File: config.mk
export PLATFORM = asap7
export DESIGN_NAME = mult_sequencer
export DESIGN_NICKNAME = d
export VERILOG_FILES = /design/src/rtl/mult_sequencer.sv
export SDC_FILE = /design/constraint.sdc
export NUM_CORES = 1
export LEC_CHECK = 0
export ABC_CLOCK_PERIOD_IN_PS = 1800
export BUFFER_PORTS_ARGS = -buffer_cell BUFx4_ASAP7_75t_R
export CORE_ASPECT_RATIO = 0.5
export CORE_UTILIZATION = 45
export CORNER = BC
export CTS_CLUSTER_DIAMETER = 15
export DETAILED_ROUTE_END_ITERATION = 6
export GPL_ROUTABILITY_DRIVEN = 0
export PLACE_DENSITY = 0.71
export SYNTH_ARGS = -nofsm -noshare
export SYNTH_HDL_FRONTEND = slang
export SYNTH_SLANG_ARGS = --single-unit
File: constraint.sdc
# times in ps, capacitances in fF
create_clock -name clk -period 1800 [get_ports clk]
set_input_delay 360 -clock clk [delete_from_list [all_inputs] [get_ports clk]]
set_output_delay 360 -clock clk [all_outputs]
set_load 2 [all_outputs]
File: src/rtl/mult_sequencer.sv
// Sequential 2*SIZE x 2*SIZE unsigned multiplier reusing one SIZE x SIZE tree_multiplier over four steps.
// Optional MULT_SEQ_ZERO_SKIP_EN: zero operands bypass MUL and present product=0 one cycle after accept.

module tree_multiplier #(
   parameter int SIZE = 4
) (
   input  logic [SIZE-1:0]   i_x,
   input  logic [SIZE-1:0]   i_y,
   output logic [2*SIZE-1:0] o_p
);
   always_comb begin
      o_p = '0;
      for (int i = 0; i < SIZE; i++) begin
         if (i_y[i]) begin
            o_p = o_p + ({{SIZE{1'b0}}, i_x} << i);
         end
      end
   end
endmodule

module mult_sequencer #(
   parameter int SIZE = 4
) (
   input  logic                clk,
   input  logic                rst_n,
   input  logic                in_valid,
   output logic                in_ready,
   input  logic [2*SIZE-1:0]   a,
   input  logic [2*SIZE-1:0]   b,
   output logic                out_valid,
   input  logic                out_ready,
   output logic [4*SIZE-1:0]   product,
   output logic                busy
);
   localparam int W = 2 * SIZE;
   localparam int P = 4 * SIZE;

   typedef enum logic [1:0] {IDLE, MUL, DONE} state_t;

   state_t           r_state;
   state_t           w_next;
   logic [1:0]       r_step;
   logic [W-1:0]     r_a;
   logic [W-1:0]     r_b;
   logic [P-1:0]     r_acc;
   logic [P-1:0]     r_product;
   logic             r_out_valid;
   logic             w_zero;
   logic [SIZE-1:0]  w_mul_x;
   logic [SIZE-1:0]  w_mul_y;
   logic [W-1:0]     w_pp;
   logic [P-1:0]     w_pp_ext;
   logic [P-1:0]     w_pp_sh;
   logic [P-1:0]     w_acc_next;

`ifdef MULT_SEQ_ZERO_SKIP_EN
   assign w_zero = (a == '0) || (b == '0);
`else
   assign w_zero = 1'b0;
`endif

   // step[1] selects the high half of a, step[0] the high half of b
   assign w_mul_x = r_step[1] ? r_a[W-1:SIZE] : r_a[SIZE-1:0];
   assign w_mul_y = r_step[0] ? r_b[W-1:SIZE] : r_b[SIZE-1:0];

   tree_multiplier #(.SIZE(SIZE)) u_tree (
      .i_x (w_mul_x),
      .i_y (w_mul_y),
      .o_p (w_pp)
   );

   assign w_pp_ext = {{(P-W){1'b0}}, w_pp};

   always_comb begin
      w_pp_sh = w_pp_ext;
      case (r_step)
         2'd0:    w_pp_sh = w_pp_ext;
         2'd3:    w_pp_sh = w_pp_ext << W;
         default: w_pp_sh = w_pp_ext << SIZE;
      endcase
   end

   assign w_acc_next = r_acc + w_pp_sh;

   always_ff @(posedge clk or negedge rst_n) begin
      if (!rst_n) begin
         r_state <= IDLE;
      end else begin
         r_state <= w_next;
      end
   end

   always_comb begin
      w_next   = r_state;
      in_ready = 1'b0;
      busy     = 1'b1;
      case (r_state)
         IDLE: begin
            in_ready = 1'b1;
            busy     = 1'b0;
            if (in_valid) begin
               w_next = w_zero ? DONE : MUL;
            end
         end
         MUL: begin
            if (r_step == 2'd3) begin
               w_next = DONE;
            end
         end
         DONE: begin
            if (r_out_valid && out_ready) begin
               w_next = IDLE;
            end
         end
         default: w_next = IDLE;
      endcase
   end

   always_ff @(posedge clk or negedge rst_n) begin
      if (!rst_n) begin
         r_a         <= '0;
         r_b         <= '0;
         r_acc       <= '0;
         r_product   <= '0;
         r_step      <= 2'd0;
         r_out_valid <= 1'b0;
      end else begin
         case (r_state)
            IDLE: begin
               if (in_valid) begin
                  r_a       <= a;
                  r_b       <= b;
                  r_acc     <= '0;
                  r_product <= '0;
                  r_step    <= 2'd0;
               end
            end
            MUL: begin
               r_acc  <= w_acc_next;
               r_step <= r_step + 2'd1;
               if (r_step == 2'd3) begin
                  r_product   <= w_acc_next;
                  r_out_valid <= 1'b1;
               end
            end
            DONE: begin
               // Zero-skip enters DONE with out_valid still low; raise it one cycle later
               if (!r_out_valid) begin
                  r_out_valid <= 1'b1;
               end else if (out_ready) begin
                  r_out_valid <= 1'b0;
               end
            end
            default: r_out_valid <= 1'b0;
         endcase
      end
   end

   assign out_valid = r_out_valid;
   assign product   = r_product;

endmodule

File: asap7_excerpts/config.mk
# Some lines of asap7/config.mk
# A value set with ?= is a default, which the design's own settings replace.
export DONT_USE_CELLS          = *x1p*_ASAP7* *xp*_ASAP7*
export DONT_USE_CELLS          += SDF* ICG*
export IO_PLACER_H             ?= M4
export IO_PLACER_V             ?= M5
export PLACE_DENSITY ?= 0.60
export MIN_ROUTING_LAYER       ?= M2
export MIN_CLK_ROUTING_LAYER   ?= M4
export MAX_ROUTING_LAYER       ?= M7
File: asap7_excerpts/tech.lef
# Some lines of asap7/lef/asap7_tech_1x_201209.lef
LAYER M2
  TYPE ROUTING ;
  DIRECTION HORIZONTAL ;
  WIDTH 0.018 ;
  PITCH 0.045 0.036 ;
END M2
LAYER M3
  TYPE ROUTING ;
  DIRECTION VERTICAL ;
  PITCH 0.036 ;
  WIDTH 0.018 ;
END M3
LAYER M4
  TYPE ROUTING ;
  DIRECTION HORIZONTAL ;
  PITCH 0.048 ;
  WIDTH 0.024 ;
END M4
LAYER M5
  TYPE ROUTING ;
  DIRECTION VERTICAL ;
  PITCH 0.048 ;
  WIDTH 0.024 ;
END M5
LAYER M6
  TYPE ROUTING ;
  DIRECTION HORIZONTAL ;
  PITCH 0.064 ;
  WIDTH 0.032 ;
END M6
LAYER M7
  TYPE ROUTING ;
  DIRECTION VERTICAL ;
  PITCH 0.064 ;
  WIDTH 0.032 ;
  TYPE ROUTING ;
  DIRECTION VERTICAL ;
END M7
# Some lines of asap7/lef/asap7sc7p5t_28_R_1x_220121a.lef
SITE asap7sc7p5t
  CLASS CORE ;
  SIZE 0.054 BY 0.270 ;
END asap7sc7p5t
File: asap7_excerpts/setRC.tcl
# Some lines of asap7/setRC.tcl
# Resistance in kohm and capacitance in fF, per um of wire. Final timing uses extracted values instead.
set_layer_rc -layer M2 -resistance 4.62311E-02 -capacitance 1.84542E-01
set_layer_rc -layer M3 -resistance 3.63251E-02 -capacitance 1.53955E-01
set_layer_rc -layer M4 -resistance 2.03083E-02 -capacitance 1.89434E-01
set_layer_rc -layer M5 -resistance 1.93005E-02 -capacitance 1.71593E-01
set_layer_rc -layer M6 -resistance 1.18619E-02 -capacitance 1.76146E-01
set_layer_rc -layer M7 -resistance 1.25311E-02 -capacitance 1.47030E-01
set_wire_rc -signal -resistance 3.23151E-02 -capacitance 1.73323E-01
set_wire_rc -clock -resistance 5.13971E-02 -capacitance 1.44549E-01
File: asap7_excerpts/cells.lib
/* Parts of the Liberty data used for synthesis and timing (excerpt, values as in the source). It
   holds, for a selection of cell families, the type with the most total area after synthesis of the
   first run. Some cells of the worst setup path after layout of the first run are included. Some of
   that path's arcs have their delay table, with only the index points near the path's slews and
   loads. Of an arc's conditions, only those that set its delay on the path are kept. All files have
   the units and conditions of the first. Other cells, attributes and tables are omitted. */
/* asap7/lib/NLDM/asap7sc7p5t_AO_RVT_FF_nldm_211120.lib.gz */
library (asap7sc7p5t_AO_RVT_FF_nldm_211120) {
  delay_model : table_lookup;
  capacitive_load_unit (1,ff);
  leakage_power_unit : "1pW";
  time_unit : "1ps";
  voltage_unit : "1V";
  nom_temperature : 0;
  nom_voltage : 0.77;
  operating_conditions (PVT_0P77V_0C) {
    process : 1;
    temperature : 0;
    voltage : 0.77;
  }
  lu_table_template (delay_template_7x7_x1) {
    variable_1 : input_net_transition;
    variable_2 : total_output_net_capacitance;
  }
  cell (AO21x1_ASAP7_75t_R) {
    area : 0.08748;
    leakage_power () {
      value : 82.0151;
    }
    pin (Y) {
      direction : output;
      function : "(A1 * A2) + (B)";
    }
    pin (A1) {
      direction : input;
      capacitance : 0.620008;
    }
    pin (A2) {
      direction : input;
      capacitance : 0.634173;
    }
    pin (B) {
      direction : input;
      capacitance : 0.634463;
    }
  }
  cell (AO221x1_ASAP7_75t_R) {
    area : 0.1458;
    pin (Y) {
      direction : output;
      function : "(A1 * A2) + (B1 * B2) + (C)";
      timing () {
        related_pin : "A2";
        timing_sense : positive_unate;
        timing_type : combinational;
        when : "(A1 * B1 * !B2 * !C)";
        cell_fall (delay_template_7x7_x1) {
          index_1 ("10, 20");
          index_2 ("0.72, 1.44");
          values ( \
            "22.137, 24.7101", \
            "23.9489, 26.5192" \
          );
        }
      }
    }
    pin (A1) {
      direction : input;
      capacitance : 0.524398;
    }
    pin (A2) {
      direction : input;
      capacitance : 0.490212;
    }
    pin (B1) {
      direction : input;
      capacitance : 0.570435;
    }
    pin (B2) {
      direction : input;
      capacitance : 0.537586;
    }
    pin (C) {
      direction : input;
      capacitance : 0.534412;
    }
  }
}
/* asap7/lib/NLDM/asap7sc7p5t_INVBUF_RVT_FF_nldm_220122.lib.gz */
library (asap7sc7p5t_INVBUF_RVT_FF_nldm_211120) {
  lu_table_template (delay_template_7x7_x1) {
    variable_1 : input_net_transition;
    variable_2 : total_output_net_capacitance;
  }
  cell (INVx1_ASAP7_75t_R) {
    area : 0.04374;
    pin (Y) {
      direction : output;
      function : "!A";
      timing () {
        related_pin : "A";
        timing_sense : negative_unate;
        timing_type : combinational;
        cell_rise (delay_template_7x7_x1) {
          index_1 ("5, 10, 20");
          index_2 ("1.44, 2.88, 5.76");
          values ( \
            "7.10554, 10.9386, 18.4988", \
            "8.77241, 12.5882, 20.1878", \
            "11.5546, 16.0743, 23.6779" \
          );
        }
      }
    }
    pin (A) {
      direction : input;
      capacitance : 0.683716;
    }
  }
}
/* asap7/lib/NLDM/asap7sc7p5t_OA_RVT_FF_nldm_211120.lib.gz */
library (asap7sc7p5t_OA_RVT_FF_nldm_211120) {
  lu_table_template (delay_template_7x7_x1) {
    variable_1 : input_net_transition;
    variable_2 : total_output_net_capacitance;
  }
  cell (OA22x2_ASAP7_75t_R) {
    area : 0.1458;
    pin (Y) {
      direction : output;
      function : "(A1 * B1) + (A1 * B2) + (A2 * B1) + (A2 * B2)";
      timing () {
        related_pin : "B1";
        timing_sense : positive_unate;
        timing_type : combinational;
        when : "(A1 * A2 * !B2)";
        cell_fall (delay_template_7x7_x1) {
          index_1 ("10, 20, 40");
          index_2 ("1.44, 2.88");
          values ( \
            "20.0223, 22.5386", \
            "22.3769, 24.8718", \
            "26.3555, 28.9164" \
          );
        }
      }
    }
    pin (A1) {
      direction : input;
      capacitance : 0.610814;
    }
    pin (A2) {
      direction : input;
      capacitance : 0.649591;
    }
    pin (B1) {
      direction : input;
      capacitance : 0.563203;
    }
    pin (B2) {
      direction : input;
      capacitance : 0.618206;
    }
  }
}
/* asap7/lib/NLDM/asap7sc7p5t_SIMPLE_RVT_FF_nldm_211120.lib.gz */
library (asap7sc7p5t_SIMPLE_RVT_FF_nldm_250407) {
  lu_table_template (delay_template_7x7) {
    variable_1 : input_net_transition;
    variable_2 : total_output_net_capacitance;
  }
  cell (AND2x2_ASAP7_75t_R) {
    area : 0.08748;
    pin (Y) {
      direction : output;
      function : "(A * B)";
      timing () {
        related_pin : "B";
        timing_sense : positive_unate;
        timing_type : combinational;
        cell_fall (delay_template_7x7) {
          index_1 ("10, 20");
          index_2 ("1.44, 2.88");
          values ( \
            "15.5715, 17.8149", \
            "18.7696, 20.9977" \
          );
        }
      }
    }
    pin (A) {
      direction : input;
      capacitance : 0.565527;
    }
    pin (B) {
      direction : input;
      capacitance : 0.577011;
    }
  }
  cell (FAx1_ASAP7_75t_R) {
    area : 0.20412;
    pin (CON) {
      direction : output;
      function : "(!A * !B) + (!A * !CI) + (!B * !CI)";
      timing () {
        related_pin : "B";
        timing_sense : negative_unate;
        timing_type : combinational;
        when : "(A * !CI)";
        cell_fall (delay_template_7x7) {
          index_1 ("10, 20, 40");
          index_2 ("1.44, 2.88");
          values ( \
            "16.6264, 22.5406", \
            "19.5495, 25.5166", \
            "24.6017, 31.4497" \
          );
        }
      }
    }
    pin (SN) {
      direction : output;
      function : "(A * B * !CI) + (A * !B * CI) + (!A * B * CI) + (!A * !B * !CI)";
    }
    pin (A) {
      direction : input;
      capacitance : 2.04328;
    }
    pin (B) {
      direction : input;
      capacitance : 2.24198;
    }
    pin (CI) {
      direction : input;
      capacitance : 1.65129;
    }
  }
  cell (NAND2x1_ASAP7_75t_R) {
    area : 0.08748;
    cell_leakage_power : 73.0228;
    leakage_power () {
      value : 73.0228;
    }
    pin (Y) {
      direction : output;
      function : "(!A) + (!B)";
    }
    pin (A) {
      direction : input;
      capacitance : 1.07898;
    }
    pin (B) {
      direction : input;
      capacitance : 1.08055;
    }
  }
  cell (XOR2x2_ASAP7_75t_R) {
    area : 0.16038;
    pin (Y) {
      direction : output;
      function : "(A * !B) + (!A * B)";
      timing () {
        related_pin : "B";
        timing_sense : non_unate;
        timing_type : combinational;
        cell_rise (delay_template_7x7) {
          index_1 ("5, 10, 20");
          index_2 ("1.44, 2.88, 5.76");
          values ( \
            "23.7563, 26.3745, 30.8549", \
            "25.3921, 28.0178, 32.4869", \
            "28.3523, 30.9757, 35.4471" \
          );
        }
      }
    }
    pin (A) {
      direction : input;
      capacitance : 0.995826;
    }
    pin (B) {
      direction : input;
      capacitance : 1.08174;
    }
  }
}
/* asap7/lib/NLDM/asap7sc7p5t_SEQ_RVT_FF_nldm_220123.lib */
library (asap7sc7p5t_SEQ_RVT_FF_nldm_220123) {
  lu_table_template (delay_template_7x7) {
    variable_1 : input_net_transition;
    variable_2 : total_output_net_capacitance;
  }
  cell (DFFASRHQNx1_ASAP7_75t_R) {
    area : 0.37908;
    leakage_power () {
      value : 190.671;
    }
    pin (QN) {
      direction : output;
      function : "IQN";
      timing () {
        related_pin : "CLK";
        timing_sense : non_unate;
        timing_type : rising_edge;
        cell_fall (delay_template_7x7) {
          index_1 ("20, 40, 80");
          index_2 ("11.52, 23.04");
          values ( \
            "76.2625, 103.966", \
            "80.4174, 108.155", \
            "85.9414, 113.695" \
          );
        }
      }
    }
    pin (CLK) {
      direction : input;
      capacitance : 0.503152;
    }
    pin (D) {
      direction : input;
      capacitance : 0.623429;
    }
    pin (RESETN) {
      direction : input;
      capacitance : 0.802909;
    }
    pin (SETN) {
      direction : input;
      capacitance : 1.16446;
    }
    ff (IQN,IQNN) {
      clear : "!SETN";
      clocked_on : "CLK";
      next_state : "!D";
      preset : "!RESETN";
    }
  }
}
* Cells and area after synthesis of the first run, for the excerpt's cell types
** Instances and area
- DFFASRHQNx1 :: count 53, area of all instances 20.091 um^2
- AO21x1 :: count 56, area of all instances 4.899 um^2
- NAND2x1 :: count 36, area of all instances 3.149 um^2
- AND2x2 :: count 23, area of all instances 2.012 um^2
- INVx1 :: count 46, area of all instances 2.012 um^2
- FAx1 :: count 8, area of all instances 1.633 um^2
- XOR2x2 :: count 6, area of all instances 0.962 um^2
- OA22x2 :: count 6, area of all instances 0.875 um^2
- AO221x1 :: count 4, area of all instances 0.583 um^2
- other types (35) :: count 245, area of all instances 27.017 um^2
- all cells :: count 483, area of all instances 63.233 um^2

* Cell delays on the worst setup path of the routed design of the first run
Extracted parasitics: loads include the wires, and delays are computed at the effective capacitance, not at the whole load.
** Launch
- Path kind :: register to register
- Launch clock arrival :: 44.5 ps
** Arcs
- DFFASRHQNx1 :: timing arc CLK->QN, edge in and out rise->fall, input wire delay 0.0 ps, input transition 22.4 ps, output load 19.36 fF, arc delay 94.5 ps, arrival at the output 139.0 ps
- INVx2 :: timing arc A->Y, edge in and out fall->rise, input wire delay 1.6 ps, input transition 110.6 ps, output load 17.25 fF, arc delay 55.3 ps, arrival at the output 195.8 ps
- AO21x1 :: timing arc A2->Y, edge in and out rise->rise, input wire delay 4.0 ps, input transition 80.2 ps, output load 9.08 fF, arc delay 44.8 ps, arrival at the output 244.6 ps
- INVx2 :: timing arc A->Y, edge in and out rise->fall, input wire delay 0.4 ps, input transition 59.4 ps, output load 6.97 fF, arc delay 22.6 ps, arrival at the output 267.7 ps
- OR4x1 :: timing arc A->Y, edge in and out fall->fall, input wire delay 0.9 ps, input transition 31.3 ps, output load 0.80 fF, arc delay 28.5 ps, arrival at the output 297.1 ps
- AND4x1 :: timing arc D->Y, edge in and out fall->fall, input wire delay 0.1 ps, input transition 11.0 ps, output load 2.59 fF, arc delay 18.7 ps, arrival at the output 315.9 ps
- AND2x2 :: timing arc B->Y, edge in and out fall->fall, input wire delay 0.2 ps, input transition 15.8 ps, output load 0.74 fF, arc delay 16.3 ps, arrival at the output 332.4 ps
- INVx1 :: timing arc A->Y, edge in and out fall->rise, input wire delay 0.1 ps, input transition 5.7 ps, output load 2.92 fF, arc delay 11.2 ps, arrival at the output 343.7 ps
- FAx1 :: timing arc B->CON, edge in and out rise->fall, input wire delay 0.2 ps, input transition 19.7 ps, output load 1.81 fF, arc delay 20.9 ps, arrival at the output 364.8 ps
- FAx1 :: timing arc CI->CON, edge in and out fall->rise, input wire delay 0.1 ps, input transition 29.3 ps, output load 4.08 fF, arc delay 38.6 ps, arrival at the output 403.4 ps
- FAx1 :: timing arc CON->SN, edge in and out rise->fall, input wire delay 0.0 ps, input transition 62.9 ps, output load 1.18 fF, arc delay 18.8 ps, arrival at the output 422.2 ps
- NAND2x1 :: timing arc A->Y, edge in and out fall->rise, input wire delay 0.1 ps, input transition 29.3 ps, output load 1.32 fF, arc delay 16.5 ps, arrival at the output 438.8 ps
- [5 not listed]
- AO21x1 :: timing arc B->Y, edge in and out fall->fall, input wire delay 0.0 ps, input transition 8.1 ps, output load 5.85 fF, arc delay 28.1 ps, arrival at the output 542.8 ps
- OA21x2 :: timing arc A2->Y, edge in and out fall->fall, input wire delay 1.5 ps, input transition 33.8 ps, output load 0.73 fF, arc delay 23.3 ps, arrival at the output 567.5 ps
- OA22x2 :: timing arc A2->Y, edge in and out fall->fall, input wire delay 0.1 ps, input transition 7.9 ps, output load 2.54 fF, arc delay 20.3 ps, arrival at the output 587.9 ps
- FAx1 :: timing arc B->CON, edge in and out fall->rise, input wire delay 0.3 ps, input transition 12.8 ps, output load 2.16 fF, arc delay 24.8 ps, arrival at the output 612.9 ps
- INVx1 :: timing arc A->Y, edge in and out rise->fall, input wire delay 0.2 ps, input transition 46.9 ps, output load 1.71 fF, arc delay 14.7 ps, arrival at the output 627.8 ps
- AO221x1 :: timing arc A2->Y, edge in and out fall->fall, input wire delay 0.1 ps, input transition 18.9 ps, output load 0.54 fF, arc delay 23.1 ps, arrival at the output 651.0 ps
- OA211x2 :: timing arc C->Y, edge in and out fall->fall, input wire delay 0.0 ps, input transition 8.5 ps, output load 1.17 fF, arc delay 27.6 ps, arrival at the output 678.7 ps
- MAJx2 :: timing arc C->Y, edge in and out fall->fall, input wire delay 0.1 ps, input transition 10.4 ps, output load 2.35 fF, arc delay 22.4 ps, arrival at the output 701.2 ps
- OA31x2 :: timing arc A1->Y, edge in and out fall->fall, input wire delay 0.2 ps, input transition 11.9 ps, output load 3.14 fF, arc delay 21.2 ps, arrival at the output 722.7 ps
- OA22x2 :: timing arc B1->Y, edge in and out fall->fall, input wire delay 0.3 ps, input transition 14.4 ps, output load 1.17 fF, arc delay 20.6 ps, arrival at the output 743.6 ps
- XOR2x2 :: timing arc B->Y, edge in and out fall->rise, input wire delay 0.1 ps, input transition 7.9 ps, output load 1.80 fF, arc delay 25.3 ps, arrival at the output 769.0 ps
- AO32x1 :: timing arc A3->Y, edge in and out rise->rise, input wire delay 0.1 ps, input transition 10.1 ps, output load 0.78 fF, arc delay 18.1 ps, arrival at the output 787.1 ps
** End of the path
- Arrival :: 787.2 ps
- Required time :: 1833.9 ps
- Path slack :: 1046.7 ps

==> reports/results.txt, run 1 <==
M3 WL: 569 um
row count: 30
Worst setup EP type: flop
Async S/R FF share, synth: 1.00
Worst-path clk slew: 22 ps
Pre-Repair DR Iteration Count: 4
critical path class: flop to flop
first-pass GRT wire length: 2.12 mm
setup tns final: 0 ps
largest net degree at the start of global routing: 54
Finish-stage setup viols: 0
IO Pins: 39
Final nets: 580
post-CTS setup buffer count: 0
Mapped Cells: 483
n_diodes: 0
Period Utilization, post-route: 0.418
WHS Path Cells: 1
antenna-violating nets left: 0
Fillers: 723
H-tree depth: 2
R2R Path Start: r_step[1]
Ys Warns: 1
Register-to-Register Path Depth: 26
GRT overflow: 0
Hold EP: r_acc[3]
reg-to-reg endpoint: r_acc[11]
Startpoint Class: flop
root buffer cell: BUFx4
vias in the first global route: 4113
vias per inst: 7.85
Hold WC Path Type: flop to flop
max-cap violations: 0
Worst-Skew Late Latency: 45 ps
Yosys reg bits: 53
minimum clock period: 753 ps
worst-margin pin slew: 223 ps
chip height: 10.4 um
total CTS buffers: 5
Primary FF master, synth: DFFASRHQNx1
# resized after CTS: 0
via count: 4812
count of final hold-check violations: 0
status: completed
storage element area: 20.1 um^2
Worst R2R Setup Slack: 1047 ps
share of cells above drive strength 1: 0.269
Multi-input gate area: 38.7 um^2
Highest Clock Rate: 1.33 GHz
dpl hpwl: 979 um
# port buffers: 38
M4 Wirelength: 165 um
Post-Syn Area per Cell: 0.131 um^2
unrepaired setup endpoints after global routing: no
wire length per cell: 2.18 um
full die area: 195 um^2
Final Max Slew Viols: 0
critical path peak fanout: 21
critical path required time: 1834 ps
Initial Util: 0.468
sequential area share after synthesis: 0.318
GRT Overall Usage: 0.0839
Clock Tree Buf Depth: 2
die width: 18.8 um
Mapped Area: 63.2 um^2
critical path arrival: 787 ps
Final Skew: 3.28 ps
DRC: 0
initial drt markers: 191
TritonCTS clock tree: done
M2 wire length: 582 um
Syn-to-layout area delta: 10.6%
clock sinks: 53
hold buffers post-CTS: 0
Slew HR: 0.303
Hold Startpoint: r_acc[3]
DRT Wirelength: 1.34 mm
Unique masters post-synth: 44
total core area: 135 um^2
==> flip-flops by register name, summed over array words and instances, names as in the netlist <==
signal / cells
out_valid: 1
product: 16
r_a: 8
r_acc: 16
r_b: 8
r_state: 2
r_step: 2
==> critical path, cell delays in order (launching register included) <==
cell and delay [ps]:
DFFASRHQNx1 94, INVx2 55, AO21x1 45, INVx2 23
OR4x1 29, AND4x1 19, AND2x2 16, INVx1 11
FAx1 21, FAx1 57, NAND2x1 16, OA21x2 21
FAx1 28, INVx1 7, AO22x1 19, AO21x1 28
OA21x2 23, OA22x2 20, FAx1 25, INVx1 15
AO221x1 23, OA211x2 28, MAJx2 22, OA31x2 21
OA22x2 21, XOR2x2 25, AO32x1 18
==> logic make-up (layout without fill, tap and decap cells) <==
| family | count (synthesis) | after routing | synth area share |
|---|---|---|---|
| simple gates | 162 | 162 | 0.237 |
| compound gates | 155 | 155 | 0.285 |
| fa+ha+maj | 13 | 13 | 0.0362 |
| xor+xnor | 21 | 21 | 0.0540 |
| flops | 53 | 53 | 0.318 |
| buf+inv | 78 | 96 | 0.0696 |
| other cells | 1 | 53 | 0.000692 |
==> how the worst max path moves through the flow <==
stage                     slack (ps)  cells after the start      start   endpoint
final                           1047                     26  r_step[1]  r_acc[11]
after CTS                       1054                     26  r_step[1]  r_acc[11]
after floorplan                 1173                     27  r_step[1]  r_acc[11]
after detailed placement        1058                     26  r_step[1]  r_acc[11]
after global placement          1069                     26  r_step[1]  r_acc[11]
after global routing            1025                     26  r_step[1]  r_acc[11]
==> cell usage after synthesis (12+ instances only) <==
cell,instances,area [um^2]
AND2x2,23,2.01
AND3x1,18,1.57
AO21x1,56,4.90
AO32x1,15,1.75
AOI21x1,13,1.52
BUFx2,25,1.82
DFFASRHQNx1,53,20.1
INVx1,46,2.01
NAND2x1,36,3.15
NOR2x1,24,2.10
OA21x2,17,1.74
OR3x1,21,1.84
OR4x1,16,1.63
XNOR2x2,12,1.92
==> metrics by stage <==
stage	utilization	setup slack, ps	cells	area, um^2	hold WS (ps)
after global routing	0.517	1025	613	69.9	40.9
after floorplan	-	1173	535	65.5	36.9
after detailed placement	0.510	1058	605	69.0	38.8
after CTS	0.517	1054	613	69.9	39.4
final	0.517	1047	613	69.9	38.7
after global placement	0.510	1069	605	69.0	38.2
==> placed cells by master, fill, tap and decap left out, drive strengths merged, types with 6 or more instances in the layout <==
cell	count
AO21	58
DFFASRHQN	53
TIEHI	53
INV	52
BUF	44
NAND2	36
NOR2	24
AND2	24
OR3	21
AND3	18
OA21	17
OR4	16
AO32	15
XNOR2	15
AOI21	13
AO22	9
OR2	9
OAI21	9
FA	8
OA211	7
OA22	6
AO31	6
XOR2	6
==> layout make-up <==
| cell class | instances | share of cell area |
|---|---|---|
| Clock buffer | 6 | 0.0106 |
| Clock inverter | 2 | 0.00271 |
| Inverter | 50 | 0.0323 |
| Multi-Input combinational cell | 351 | 0.553 |
| Sequential cell | 53 | 0.287 |
| Tap cell | 60 | 0.0250 |
| Tie cell | 53 | 0.0332 |
| Timing Repair Buffer | 38 | 0.0555 |
==> routing by layer <==
metal | part of all wire | global-route usage | vias up
M1 | - | - | 1778
M2 | 0.44 | 0.232 | 2676
M3 | 0.43 | 0.142 | 333
M4 | 0.12 | 0.0269 | 25
M5 | 0.013 | 0.0113 | 0
M6 | 0 | 0 | 0
M7 | 0 | 0 | -
Power of run 1 is not shown: default switching activity piles up to over one toggle a cycle in this logic, so the estimate is an artifact.
==> run 2: changes to the inputs <==
Settings changed: ABC_CLOCK_PERIOD_IN_PS 1800 to 740.
Clock period 1800 ps to 740 ps, I/O delays scaled along.
==> reports/results.txt, run 2 (same netlist as run 1, synthesis figures left out) <==
unrepaired setup endpoints after global routing: no (unchanged)
critical path's most frequent cell: FAx1 (unchanged)
Hold WC Path Type: flop to flop (unchanged)
initial drt markers: 88 (was 191)
Slew HR: 0.290 (was 0.303)
GRT Overall Usage: 0.0827 (was 0.0839)
TritonCTS clock tree: done (unchanged)
# resized after CTS: 0 (unchanged)
CP max-delay cell: DFFASRHQNx1 (unchanged)
Syn-to-layout area delta: 11.0% (was 10.6%)
critical path class: flop to flop (unchanged)
CP Buf/Inv Count: 5 (unchanged)
count of final hold-check violations: 0 (unchanged)
n_diodes: 0 (unchanged)
critical path arrival: 709 ps (was 787 ps)
H-tree depth: 2 (unchanged)
vias per inst: 7.73 (was 7.85)
root buffer cell: BUFx4 (unchanged)
Worst path top cell family by delay: compound AO/OA/AOI/OAI gates (unchanged)
Final Max Slew Viols: 0 (unchanged)
fin area: 70.2 um^2 (was 69.9 um^2)
GRT overflow: 0 (unchanged)
M2 wire length: 573 um (was 582 um)
total CTS buffers: 5 (unchanged)
via count: 4763 (was 4812)
status: completed (unchanged)
Startpoint Class: flop (unchanged)
post-CTS setup buffer count: 0 (unchanged)
Highest Clock Rate: 1.48 GHz (was 1.33 GHz)
worst-margin pin slew: 227 ps (was 223 ps)
vias in the first global route: 4066 (was 4113)
clock sinks: 53 (unchanged)
setup tns final: 0 ps (unchanged)
full die area: 195 um^2 (unchanged)
share of cells above drive strength 1: 0.273 (was 0.269)
Max stage delay on crit path: 62 ps (was 94 ps)
chip height: 10.4 um (unchanged)
Hold Worst Slack: 39.3 ps (was 38.7 ps)
critical path required time: 774 ps (was 1834 ps)
wire length per cell: 2.15 um (was 2.18 um)
Worst setup EP type: flop (unchanged)
pre-CTS WS: 69.7 ps (was 1058 ps)
total core area: 135 um^2 (unchanged)
minimum clock period: 676 ps (was 753 ps)
row count: 30 (unchanged)
Final nets: 583 (was 580)
worst setup margin: 64.5 ps (was 1047 ps)
Initial Util: 0.468 (unchanged)
M4 Wirelength: 164 um (was 165 um)
Worst-path clk slew: 23 ps (was 22 ps)
# port buffers: 38 (unchanged)
max-cap violations: 0 (unchanged)
die width: 18.8 um (unchanged)
most frequent cells in the layout: AO21x1, DFFASRHQNx1, TIEHIx1 (unchanged)
antenna-violating nets left: 0 (unchanged)
first-pass GRT wire length: 2.10 mm (was 2.12 mm)
critical path peak fanout: 17 (was 21)
DRT Wirelength: 1.33 mm (was 1.34 mm)
hold buffers post-CTS: 0 (unchanged)
IO Pins: 39 (unchanged)
Finish-stage setup viols: 0 (unchanged)
Clock Tree Buf Depth: 2 (unchanged)
DRC: 0 (unchanged)
Fillers: 736 (was 723)
M3 WL: 576 um (was 569 um)
largest net degree at the start of global routing: 54 (unchanged)
Period Utilization, post-route: 0.913 (was 0.418)
leading cell type in the layout, fill and taps excluded: AO21x1 (unchanged)
dpl hpwl: 992 um (was 979 um)
Pre-Repair DR Iteration Count: 4 (unchanged)
Final Skew: 4.52 ps (was 3.28 ps)
Worst-Skew Late Latency: 46 ps (was 45 ps)
placed inst area: 69.3 um^2 (was 69.0 um^2)
run 2: changes by cell type in the layout (fill, tap and decap cells not counted):
cell / before / now
BUFx3: 0 / 3
INVx4: 1 / 0
INVx5: 1 / 2
run 2: worst register-to-register path, delay by kind of cell (launching register included):
family	cells	stage delay, ps
AO/OA/AOI/OAI	12	279
XOR/XNOR	1	26
adder cells (fa/ha/maj)	5	152
buffers and inverters	5	76
flip-flops	1	62
AND/OR/NAND/NOR	3	70
run 2: layout make-up:
class                   count  area (um^2)  share of cell area
repair buffers             41         4.14              0.0590
inverters                  50         2.26              0.0322
clock inverters             2        0.204             0.00291
well taps                  60         1.75              0.0249
multi-input cells         351         38.7               0.551
flip-flops and latches     53         20.1               0.286
clock buffers               6        0.744              0.0106
tie cells                  53         2.32              0.0330
run 2: layer usage:
| layer | up-vias | global-route usage | part of all wire |
|---|---|---|---|
| M3 | 319 | 0.143 | 0.43 |
| M6 | 0 | 0 | 0 |
| M1 | 1783 | - | - |
| M5 | 0 | 0.00850 | 0.0090 |
| M4 | 21 | 0.0251 | 0.12 |
| M7 | - | 0 | 0 |
| M2 | 2640 | 0.229 | 0.43 |
run 2: metrics by stage:
stage | util | instances
final | 0.519 | 616
after global routing | 0.519 | 616
after CTS | 0.519 | 616
after detailed placement | 0.512 | 608
after global placement | 0.512 | 608
after floorplan | - | 535
run 2: final timing paths:
kind	from	to	slack [ps]	depth (start not counted)
min in group asynchronous	rst_n	r_b[6]	113	1
max reg2reg	r_step[1]	r_acc[11]	64	26
max	r_step[1]	r_acc[11]	64	26
min	r_acc[3]	r_acc[3]	39	1
max in group asynchronous	rst_n	product[14]	596	1
min reg2reg	r_acc[3]	r_acc[3]	39	1
Power of run 2 is left out for the same reason.
